File: config.mk
export PLATFORM = asap7
export DESIGN_NAME = seven_segment_display_arbiter
export DESIGN_NICKNAME = d
export VERILOG_FILES = /design/src/rtl/seven_segment_display_arbiter.sv
export SDC_FILE = /design/constraint.sdc
export NUM_CORES = 1
export LEC_CHECK = 0
export BUFFER_PORTS_ARGS = -buffer_cell BUFx4_ASAP7_75t_R
export CAP_MARGIN = 40
export CORE_MARGIN = 3
export CORE_UTILIZATION = 52
export CORNER = BC
export CTS_BUF_LIST = BUFx4_ASAP7_75t_R
export DETAILED_ROUTE_END_ITERATION = 8
export PLACE_DENSITY = 0.84
export SLEW_MARGIN = 15
export SYNTH_ARGS = -nofsm -noshare
export SYNTH_HDL_FRONTEND = slang
export SYNTH_SLANG_ARGS = --single-unit
File: constraint.sdc
# times in ps, capacitances in fF
create_clock -name clock -period 392 [get_ports clock]
set_clock_uncertainty 20 [all_clocks]
set_input_delay 117.6 -clock clock [delete_from_list [all_inputs] [get_ports clock]]
set_output_delay 117.6 -clock clock [all_outputs]
set_load 0.5 [all_outputs]
File: src/rtl/seven_segment_display_arbiter.sv
// Round-robin arbiter sharing one seven-segment display between several image clients.
// Define BLANK_ON_IDLE_EN to blank and clear the display whenever the arbiter goes idle.
module seven_segment_display_arbiter #(
    parameter int unsigned REQUESTERS  = 4,
    parameter int unsigned DIGITS      = 8,
    parameter int unsigned HOLD_CYCLES = 100000000
) (
    input  logic                           clock,
    input  logic                           resetN,
    input  logic [REQUESTERS-1:0]          requestValid,
    input  logic [REQUESTERS*DIGITS*4-1:0] requestData,
    input  logic [REQUESTERS*DIGITS-1:0]   requestPoint,
    output logic [REQUESTERS-1:0]          requestReady,
    output logic [REQUESTERS-1:0]          grant,
    output logic [DIGITS*4-1:0]            displayData,
    output logic [DIGITS-1:0]              displayPoint,
    output logic                           displayBlank
);

    localparam int unsigned DATA_W = DIGITS * 4;
    localparam int unsigned CNT_W  = $clog2(HOLD_CYCLES + 1);
    localparam int unsigned IDX_W  = $clog2(REQUESTERS);
    localparam logic [CNT_W-1:0] HOLD_RELOAD = CNT_W'(HOLD_CYCLES - 1);
    localparam logic [IDX_W-1:0] LAST_IDX    = IDX_W'(REQUESTERS - 1);

    typedef enum logic {
        IDLE,
        HOLD
    } state_e;

    state_e              state_q, state_d;
    logic [CNT_W-1:0]    cnt_q, cnt_d;
    logic [IDX_W-1:0]    ptr_q, ptr_d;
    logic [IDX_W-1:0]    owner_q, owner_d;
    logic [REQUESTERS-1:0] grant_q, grant_d;
    logic [DATA_W-1:0]   data_q, data_d;
    logic [DIGITS-1:0]   point_q, point_d;
    logic                blank_q, blank_d;

    logic                arb_open;
    logic                rr_found;
    logic [IDX_W-1:0]    rr_idx;
    logic [IDX_W-1:0]    rr_cand;
    logic                acc_valid;
    logic [IDX_W-1:0]    acc_idx;

    // Round-robin search over valid clients, starting at the priority pointer.
    always_comb begin
        arb_open = (state_q == IDLE) || (cnt_q == '0);
        rr_found = 1'b0;
        rr_idx   = '0;
        rr_cand  = '0;
        for (int unsigned k = 0; k < REQUESTERS; k++) begin
            rr_cand = IDX_W'((32'(ptr_q) + k) % REQUESTERS);
            if (!rr_found && requestValid[rr_cand]) begin
                rr_found = 1'b1;
                rr_idx   = rr_cand;
            end
        end
    end

    // During a running hold only the owner may refresh its image.
    always_comb begin
        acc_valid = 1'b0;
        acc_idx   = '0;
        if (resetN) begin
            if (arb_open) begin
                acc_valid = rr_found;
                acc_idx   = rr_idx;
            end else if (requestValid[owner_q]) begin
                acc_valid = 1'b1;
                acc_idx   = owner_q;
            end
        end
        requestReady = acc_valid ? (REQUESTERS'(1) << acc_idx) : '0;
    end

    // Next-state and display-register logic.
    always_comb begin
        state_d = state_q;
        cnt_d   = cnt_q;
        ptr_d   = ptr_q;
        owner_d = owner_q;
        grant_d = grant_q;
        data_d  = data_q;
        point_d = point_q;
        blank_d = blank_q;

        if (acc_valid) begin
            state_d = HOLD;
            cnt_d   = HOLD_RELOAD;
            owner_d = acc_idx;
            grant_d = REQUESTERS'(1) << acc_idx;
            data_d  = requestData[32'(acc_idx) * DATA_W +: DATA_W];
            point_d = requestPoint[32'(acc_idx) * DIGITS +: DIGITS];
            blank_d = 1'b0;
            ptr_d   = (acc_idx == LAST_IDX) ? '0 : acc_idx + IDX_W'(1);
        end else begin
            case (state_q)
                IDLE: begin
                    state_d = IDLE;
                end
                HOLD: begin
                    if (cnt_q != '0) begin
                        cnt_d = cnt_q - CNT_W'(1);
                    end else begin
                        state_d = IDLE;
                        grant_d = '0;
`ifdef BLANK_ON_IDLE_EN
                        blank_d = 1'b1;
                        data_d  = '0;
                        point_d = '0;
`else
                        blank_d = blank_q;
`endif
                    end
                end
                default: begin
                    state_d = IDLE;
                end
            endcase
        end
    end

    always_ff @(posedge clock) begin
        if (!resetN) begin
            state_q <= IDLE;
            cnt_q   <= '0;
            ptr_q   <= '0;
            owner_q <= '0;
            grant_q <= '0;
            data_q  <= '0;
            point_q <= '0;
            blank_q <= 1'b1;
        end else begin
            state_q <= state_d;
            cnt_q   <= cnt_d;
            ptr_q   <= ptr_d;
            owner_q <= owner_d;
            grant_q <= grant_d;
            data_q  <= data_d;
            point_q <= point_d;
            blank_q <= blank_d;
        end
    end

    assign grant        = grant_q;
    assign displayData  = data_q;
    assign displayPoint = point_q;
    assign displayBlank = blank_q;

endmodule

==> run metrics, run 1 <==
core area 127 um2; worst hold path class flop to flop; Final ANT Viol Nets 0; Slew HR 0.615; Design Area, Final 96.6 um2; # DRC 0; TritonCTS buffer count 9; DIE AREA 307 um2; Yosys cell types 27; Gate Count Post-Synth 568; Top Ports 215; Most used DFF post-synth DFFHQNx1; share of the synthesized area in the top cell type 0.325; achievable frequency 2.53 GHz; Final Non-Filler Cells 881; first drt pass iteration count 4; Cell Rows 41; Critical Path RT 254 ps; #FFs+latches synth 77; share of layout cells above drive strength 1 0.561; Cell Area, Synth 69.2 um2; Async S/R FF share, synth 0; number of global-route vias before repair 6275; number of antenna diodes 0; Worst VDD drop 0.00359 V; cell type with the highest aggregate area in the netlist DFFHQNx1; worst path bufs/invs 2; crit end category output port; register area share after synthesis 0.325; Synth Warn # 1; Cell Chain, Critical Path BUFx6f, OR2x2, OA211x2, AO21x1, AND3x1, OA21x2, AND2x4, BUFx6f; overall global routing resource usage 0.0904; Root Driver BUFx4; Final WS setup -2.62 ps; crit path DAT 257 ps; worst slack, placed -17.6 ps; largest net degree at the start of global routing 70; routed via count 6485; Final Hold Viols 0; placed cell areas 92.0 um2; global placement routability congestion 0.542; clock sink count 77; Via density 7.36; RSZ-0062 raised after global routing true; Final period util 1.01; H-tree depth 3; min cycle time layout 395 ps; Pwr per Cell Area 9790 nW/um2; Buffers on Ports 214; DP Wirelength 1.87 mm; P&R area growth vs syn 39.6%; commonest non-fill, non-tap cell in the layout BUFx4; outcome complete, but fails checks; Avg Synthesized Cell Area 0.122 um2; chip height 17.5 um; Least-Margin Pin Slew 123 ps; CP max-delay cell OA21x2; Max-Cap Viols 0; synthesized net count 734; final WL 2.36 mm; Slew Viols, Final 0; critical path's most frequent cell BUFx6f; placed insts 838; die width 17.5 um; Max clock buf depth 2; hold slack final 22.1 ps; highest-count cells in the layout ignoring fill and taps BUFx4, OA21x2, AO21x1; final setup vio count 4; crit-path max FO 6; global route overflow 0; Crit Path Class primary input to output port; delay-heaviest family, CP compound AO/OA/AOI/OAI gates; global-route wire length before repair 3.42 mm; clock tree from TritonCTS built; nets@finish 960; Clk Latency, worst-skew pair 49 ps; element type at the critical path start primary input; CTS clk-pin slew, worst paths 19 ps; initial core utilization 0.543; DR iter-0 viols 276; final core occ 0.759; Worst path max stage delay 25 ps; static leakage 66.1 nW; top cells by area, synth DFFHQNx1, OA21x2, AO21x1; WL per Instance 2.68 um; failing checks negative setup slack
==> registers in the layout, summed over array words and instances, names as in the netlist <==
register      flops
ptr_q             2
grant             4
displayBlank      1
displayPoint      8
state_q           1
displayData      32
owner_q           2
cnt_q            27
==> power breakdown <==
| group | internal (W) | switching [W] |
|---|---|---|
| Combinational | 0.000237 | 0.000148 |
| Sequential | 0.000367 | 0.0000204 |
| Clock | 0.0000631 | 0.000111 |
==> synthesized netlist by cell type (3+ instances only) <==
cell and count:
OR2x2 4, DFFHQNx1 77, INVx1 54, BUFx2 49, NOR2x1 3, OR3x1 6, AND2x2 23, AND5x1 4
AND3x1 58, XNOR2x2 20, NAND3x1 3, OA211x2 6, AND4x1 11, AO221x1 41, AOI21x1 4, AOI211x1 3
OA21x2 101, AO21x1 89, NAND2x1 4
==> per-stage QoR <==
step	power [W]	TNS (ps)
3_5_place_dp	0.000768	-95.1
6_report	0.000946	-5.82
3_3_place_gp	0.000764	-59.8
2_1_floorplan	0.000617	0
5_1_grt	0.000975	-21.7
4_1_cts	0.000943	-5.93
==> what timing repair did <==
item                                    CTS  global route
gates resized for setup                  14             5
hold buffers                              0             0
gates cloned                              0             0
endpoints found under the setup margin    4             4
setup buffers                            19             7
pin swaps                                10             4
endpoints found under the hold margin     0             0
==> cell type report <==
type                            count  area, um2
Tap cell                           82       2.39
Sequential cell                    77       22.5
Timing Repair Buffer              264       26.8
Clock buffer                        9      0.919
Fill cell                         655       30.7
Clock inverter                      7      0.496
Inverter                           54       2.38
Multi-Input combinational cell    388       41.2
==> final timing paths <==
kind,start,to,slack (ps),depth (start not counted)
min reg2reg,cnt_q[26],cnt_q[26],22,2
max reg2reg,cnt_q[19],displayData[4],59,10
min,cnt_q[26],cnt_q[26],22,2
max,requestValid[1],requestReady[1],-3,8
==> logic make-up after synthesis <==
kind of cell           after synthesis  synth area share
AO/OA/AOI/OAI                      248             0.381
AND/OR/NAND/NOR                    119             0.160
buffers and inverters              103            0.0858
flip-flops                          77             0.325
XOR/XNOR                            21            0.0487
==> metal layers <==
layer | routed length [um] | track usage
M2 | 624 | 0.144
M4 | 481 | 0.0901
M7 | 0 | 0
M3 | 933 | 0.147
M6 | 0 | 0
M5 | 324 | 0.0766
==> worst min-delay path, stage by stage, from the launching register on <==
cell and delay, ps:
DFFHQNx1 38, OR3x1 12, NAND2x1 5
(Power assumes the default switching activity.)
==> inputs of run 2 (changes only) <==
--- a/config.mk
+++ b/config.mk
@@ -7,12 +7,13 @@
 export LEC_CHECK = 0
 export BUFFER_PORTS_ARGS = -buffer_cell BUFx4_ASAP7_75t_R
 export CAP_MARGIN = 40
-export CORE_MARGIN = 3
+export CORE_MARGIN = 1
 export CORE_UTILIZATION = 52
 export CORNER = BC
 export CTS_BUF_LIST = BUFx4_ASAP7_75t_R
 export DETAILED_ROUTE_END_ITERATION = 8
 export PLACE_DENSITY = 0.84
+export SKIP_LAST_GASP = 1
 export SLEW_MARGIN = 15
 export SYNTH_ARGS = -nofsm -noshare
 export SYNTH_HDL_FRONTEND = slang
==> run 2 against run 1 <==
Compared with the run above:
- the run still ends with negative setup slack unresolved
- combinational power fell by 3%
- critical path depth did not move
- sequential share of layout area rose by 0.31 points
- register-to-register slack got worse by 6 ps
- non-clock buffer count fell by 13
- power fell by 0.49%
- via count fell by 2.3%
- setup slack improved by 0.90 ps
- clock-buffer cell count rose by 1
- first-iteration DRC count fell by 20%
- die area fell by 40%
==> run metrics, run 2 (synthesized netlist as in run 1, its figures left out) <==
clock sink count 77 (unchanged); Worst path max stage delay 28 ps (was 25 ps); min cycle time layout 394 ps (was 395 ps); chip height 13.5 um (was 17.5 um); largest net degree at the start of global routing 61 (was 70); Max clock buf depth 2 (unchanged); DP Wirelength 1.39 mm (was 1.87 mm); Least-Margin Pin Slew 115 ps (was 123 ps); clock tree from TritonCTS built (unchanged); element type at the critical path start primary input (unchanged); CP max-delay cell OR3x1 (was OA21x2); internal power 0.000667 W (about the same); # fillers 673 (was 655); failing checks negative setup slack (unchanged); global route overflow 0 (unchanged); routed via count 6337 (was 6485); first drt pass iteration count 4 (unchanged); RSZ-0062 raised after global routing true (unchanged); Cell Rows 42 (was 41); commonest non-fill, non-tap cell in the layout BUFx4 (unchanged); DIE AREA 183 um2 (was 307 um2); Root Driver BUFx4 (unchanged); number of global-route vias before repair 6324 (was 6275); Worst VDD drop 0.00372 V (was 0.00359 V); Final ANT Viol Nets 0 (unchanged); nets@finish 947 (was 960); Crit Path Class primary input to output port (unchanged); Top Ports 215 (unchanged); static leakage 64.6 nW (was 66.1 nW); Final Total Pwr 0.000941 W (was 0.000946 W); Pwr per Cell Area 9870 nW/um2 (was 9790 nW/um2); initial core utilization 0.530 (was 0.543); CTS clk-pin slew, worst paths 19 ps (about the same); Cell Chain, Critical Path BUFx6f, OR2x2, OA211x2, AO21x1, OR3x1, NAND2x2, NOR3x1, BUFx4f (was BUFx6f, OR2x2, OA211x2, AO21x1, AND3x1, OA21x2, AND2x4, BUFx6f); Seq pwr share 0.413 (was 0.409); worst path bufs/invs 2 (unchanged); highest-count cells in the layout ignoring fill and taps BUFx4, OA21x2, AO21x1 (unchanged); hold slack final 22.0 ps (was 22.1 ps); crit-path max FO 2 (was 6); final WL 1.85 mm (was 2.36 mm); combinational power share 0.395 (was 0.407); Clk Latency, worst-skew pair 49 ps (about the same); Clk network pwr share 0.192 (was 0.184); delay-heaviest family, CP simple AND/OR/NAND/NOR gates (was compound AO/OA/AOI/OAI gates); outcome complete, but fails checks (unchanged); Buffers on Ports 214 (unchanged); Total Neg Setup Slack -2.90 ps (was -5.82 ps); die width 13.5 um (was 17.5 um); DR iter-0 viols 221 (was 276); H-tree depth 3 (unchanged); global-route wire length before repair 2.88 mm (was 3.42 mm); Critical Path RT 254 ps (about the same); Final period util 1.00 (was 1.01); worst hold path class flop to flop (unchanged); achievable frequency 2.54 GHz (was 2.53 GHz); # DRC 0 (unchanged); global placement routability congestion 0.568 (was 0.542); P_sw 0.000274 W (was 0.000279 W); Slew HR 0.640 (was 0.615); WL per Instance 2.12 um (was 2.68 um); share of layout cells above drive strength 1 0.552 (was 0.561); crit end category output port (unchanged); Via density 7.28 (was 7.36); TritonCTS buffer count 9 (unchanged); Final WS setup -1.71 ps (was -2.62 ps); Final Non-Filler Cells 870 (was 881); placed insts 839 (was 838); Final Hold Viols 0 (unchanged); number of flip-flops in the largest register 32 (unchanged); switching portion of total power 0.291 (was 0.295); core area 130 um2 (was 127 um2); Slew Viols, Final 0 (unchanged); Max-Cap Viols 0 (unchanged); final setup vio count 3 (was 4); crit path DAT 256 ps (was 257 ps); overall global routing resource usage 0.123 (was 0.0904); P&R area growth vs syn 37.8% (was 39.6%); number of antenna diodes 0 (unchanged)
==> run 2: worst min-delay path: cells and delay by family (launching register included) <==
family	cells	cell delay, ps
flops	1	38
simple gates	2	17
==> run 2: final cells by class <==
type	count	area, um2	area share
sequential	77	22.5	0.236
tap	84	2.45	0.0257
clock inverter	6	0.467	0.00489
clock buffer	10	1.02	0.0107
timing repair buffer	251	25.4	0.267
inverter	54	2.38	0.0249
multi-input combinational	388	41.1	0.431
==> run 2: metrics by stage <==
step | setup slack [ps] | util | cell area [um2]
floorplan | 1.57 | - | 69.3
global placement | -14.8 | 0.705 | 92.0
detailed placement | -14.3 | 0.705 | 92.0
CTS | -1.18 | 0.727 | 94.8
global route | -6.18 | 0.731 | 95.3
finish | -1.71 | 0.731 | 95.3
==> run 2: metal layers <==
metal,vias up,wire length (um),global-route usage
M1,2476,-,-
M2,3284,576,0.222
M3,425,843,0.232
M4,152,284,0.0994
M5,0,143,0.0570
M6,0,0,0
M7,-,0,0
==> run 2: timing repair <==
| item | in CTS | in global routing |
|---|---|---|
| gates resized for setup | 13 | 8 |
| pin swaps | 11 | 10 |
| hold buffers | 0 | 0 |
| setup endpoints to repair | 4 | 4 |
| setup buffers | 11 | 4 |
==> run 2: final timing paths <==
kind / startpoint / endpoint / slack [ps] / cells past startpoint
max: requestValid[1] / requestReady[0] / -2 / 8
min: cnt_q[26] / cnt_q[26] / 22 / 2
max reg2reg: cnt_q[18] / displayData[0] / 52 / 10
min reg2reg: cnt_q[26] / cnt_q[26] / 22 / 2
==> run 2: power groups by stage <==
stage               clock network [W]  registers [W]  logic, W
floorplan                           0       0.000397  0.000220
global placement                    0       0.000399  0.000359
detailed placement                  0       0.000400  0.000362
CTS                          0.000181       0.000389  0.000369
global route                 0.000192       0.000391  0.000386
finish                       0.000180       0.000389  0.000372
==> inputs of run 3 (changes only) <==
--- a/config.mk
+++ b/config.mk
@@ -5,7 +5,7 @@
 export SDC_FILE = /design/constraint.sdc
 export NUM_CORES = 1
 export LEC_CHECK = 0
-export BUFFER_PORTS_ARGS = -buffer_cell BUFx4_ASAP7_75t_R
+export BUFFER_PORTS_ARGS = -buffer_cell BUFx2_ASAP7_75t_R
 export CAP_MARGIN = 40
 export CORE_MARGIN = 1
 export CORE_UTILIZATION = 52
==> run 3 against run 2 <==
Compared with the run above:
- the run still ends with negative setup slack unresolved
- combinational power is 12% lower
- global-route usage is 0.54 points lower
- critical path type unchanged
- flip-flop and latch count stayed put
- clock power is 4% lower
- setup slack worse by 1.6 ps
==> run metrics, run 3 (synthesized netlist as in run 1, its figures left out) <==
P&R area growth vs syn 27.9% (was 37.8%); Final ANT Viol Nets 0 (unchanged); commonest non-fill, non-tap cell in the layout BUFx2 (was BUFx4); initial core utilization 0.530 (unchanged); final WL 1.78 mm (was 1.85 mm); worst hold path class flop to flop (unchanged); # DRC 0 (unchanged); Slew Viols, Final 0 (unchanged); DR iter-0 viols 237 (was 221); Crit Path Class primary input to output port (unchanged); quantity of hold-fixing buffers added after cts 0 (unchanged); element type at the critical path start primary input (unchanged); die width 13.5 um (unchanged); worst slack, placed -6.06 ps (was -14.3 ps); first drt pass iteration count 5 (was 4); H-tree depth 3 (unchanged); CTS clk-pin slew, worst paths 18 ps (was 19 ps); WL per Instance 2.06 um (was 2.12 um); outcome complete, but fails checks (unchanged); clock sink count 77 (unchanged); Max clock buf depth 2 (unchanged); Cell Chain, Critical Path BUFx6f, OR2x2, OA211x2, AO21x1, AND3x1, OA21x2, AND2x4, BUFx6f (was BUFx6f, OR2x2, OA211x2, AO21x1, OR3x1, NAND2x2, NOR3x1, BUFx4f); Via density 7.30 (was 7.28); achievable frequency 2.53 GHz (was 2.54 GHz); failing checks negative setup slack (unchanged); crit path DAT 258 ps (was 256 ps); Final period util 1.01 (was 1.00); Cell Rows 42 (unchanged); DIE AREA 183 um2 (unchanged); Slew HR 0.608 (was 0.640); core area 130 um2 (unchanged); global route overflow 0 (unchanged); TritonCTS buffer count 9 (unchanged); hold slack final 23.5 ps (was 22.0 ps); largest net degree at the start of global routing 68 (was 61); DP Wirelength 1.34 mm (was 1.39 mm); global placement routability congestion 0.596 (was 0.568); highest-count cells in the layout ignoring fill and taps BUFx2, OA21x2, AO21x1 (was BUFx4, OA21x2, AO21x1); number of antenna diodes 0 (unchanged); Pwr per Cell Area 10000 nW/um2 (was 9870 nW/um2); Clk Latency, worst-skew pair 48 ps (was 49 ps); Top Ports 215 (unchanged); number of flip-flops in the largest register 32 (unchanged); share of layout cells above drive strength 1 0.546 (was 0.552); Critical Path RT 254 ps (about the same); nets@finish 941 (was 947); worst path bufs/invs 2 (unchanged); crit-path max FO 6 (was 2); placed cell areas 85.6 um2 (was 92.0 um2); Least-Margin Pin Slew 126 ps (was 115 ps); static leakage 57.1 nW (was 64.6 nW); final setup vio count 4 (was 3); CP max-delay cell OA211x2 (was OR3x1); Final Hold Viols 0 (unchanged); chip height 13.5 um (unchanged); Worst path max stage delay 26 ps (was 28 ps); Total Neg Setup Slack -8.20 ps (was -2.90 ps); Design Area, Final 88.5 um2 (was 95.3 um2); routed via count 6306 (was 6337); RSZ-0062 raised after global routing true (unchanged); crit end category output port (unchanged); critical path's most frequent cell BUFx6f; number of global-route vias before repair 6150 (was 6324); Buffers on Ports 214 (unchanged); Worst VDD drop 0.00310 V (was 0.00372 V); min cycle time layout 395 ps (was 394 ps); clock tree from TritonCTS built (unchanged); Final WS setup -3.32 ps (was -1.71 ps); Root Driver BUFx4 (unchanged); Max-Cap Viols 0 (unchanged); global-route wire length before repair 2.77 mm (was 2.88 mm); overall global routing resource usage 0.118 (was 0.123); delay-heaviest family, CP compound AO/OA/AOI/OAI gates (was simple AND/OR/NAND/NOR gates)
[run 3: through the flow]
step | std cells | utilization | power (W)
finish | 864 | 0.679 | 0.000888
global route | 864 | 0.679 | 0.000914
CTS | 858 | 0.674 | 0.000885
detailed placement | 836 | 0.656 | 0.000716
global placement | 836 | 0.656 | 0.000711
floorplan | 568 | - | 0.000617
[run 3: power breakdown]
group / internal, W / switching, W / leakage, nW
clock network: 0.0000633 / 0.000110 / 1.03
logic: 0.000186 / 0.000140 / 43.7
registers: 0.000367 / 0.0000215 / 12.3
[run 3: final timing paths]
check / startpoint / endpoint / slack, ps / cells after the start
setup / recovery: requestValid[1] / requestReady[1] / -3 / 8
hold / removal: cnt_q[26] / cnt_q[26] / 24 / 2
hold reg to reg: cnt_q[26] / cnt_q[26] / 24 / 2
setup reg to reg: cnt_q[23] / displayData[7] / 58 / 10
[run 3: timing repair]
action / in CTS / in global routing
setup endpoints to repair: 3 / 4
setup buffers: 6 / 6
pin swaps: 8 / 1
gates resized for setup: 14 / 3
[run 3: routing by layer]
metal / wire length [um] / global-route usage / share of wire / up-vias
M7: 0 / 0 / 0 / -
M6: 0 / 0 / 0 / 0
M5: 145 / 0.0630 / 0.082 / 0
M4: 272 / 0.0779 / 0.15 / 155
M3: 810 / 0.220 / 0.46 / 520
M2: 549 / 0.223 / 0.31 / 3167
M1: - / - / - / 2464
[run 3: final cells by class]
type / count / area [um2]
clock inverters: 7 / 0.510
repair buffers: 245 / 18.8
inverters: 54 / 2.36
fillers: 661 / 41.9
multi-input cells: 388 / 41.0
clock buffers: 9 / 0.919
well taps: 84 / 2.45
flip-flops and latches: 77 / 22.5
[run 3: worst register-to-register path: stages (launching register included)]
cell,delay (ps)
DFFHQNx1,47
AND4x2,33
NAND3x1,13
OA31x2,26
BUFx4f,22
OA21x2,24
NAND2x2,12
BUFx3,45
NOR2x1,28
BUFx6f,25
AO221x1,39
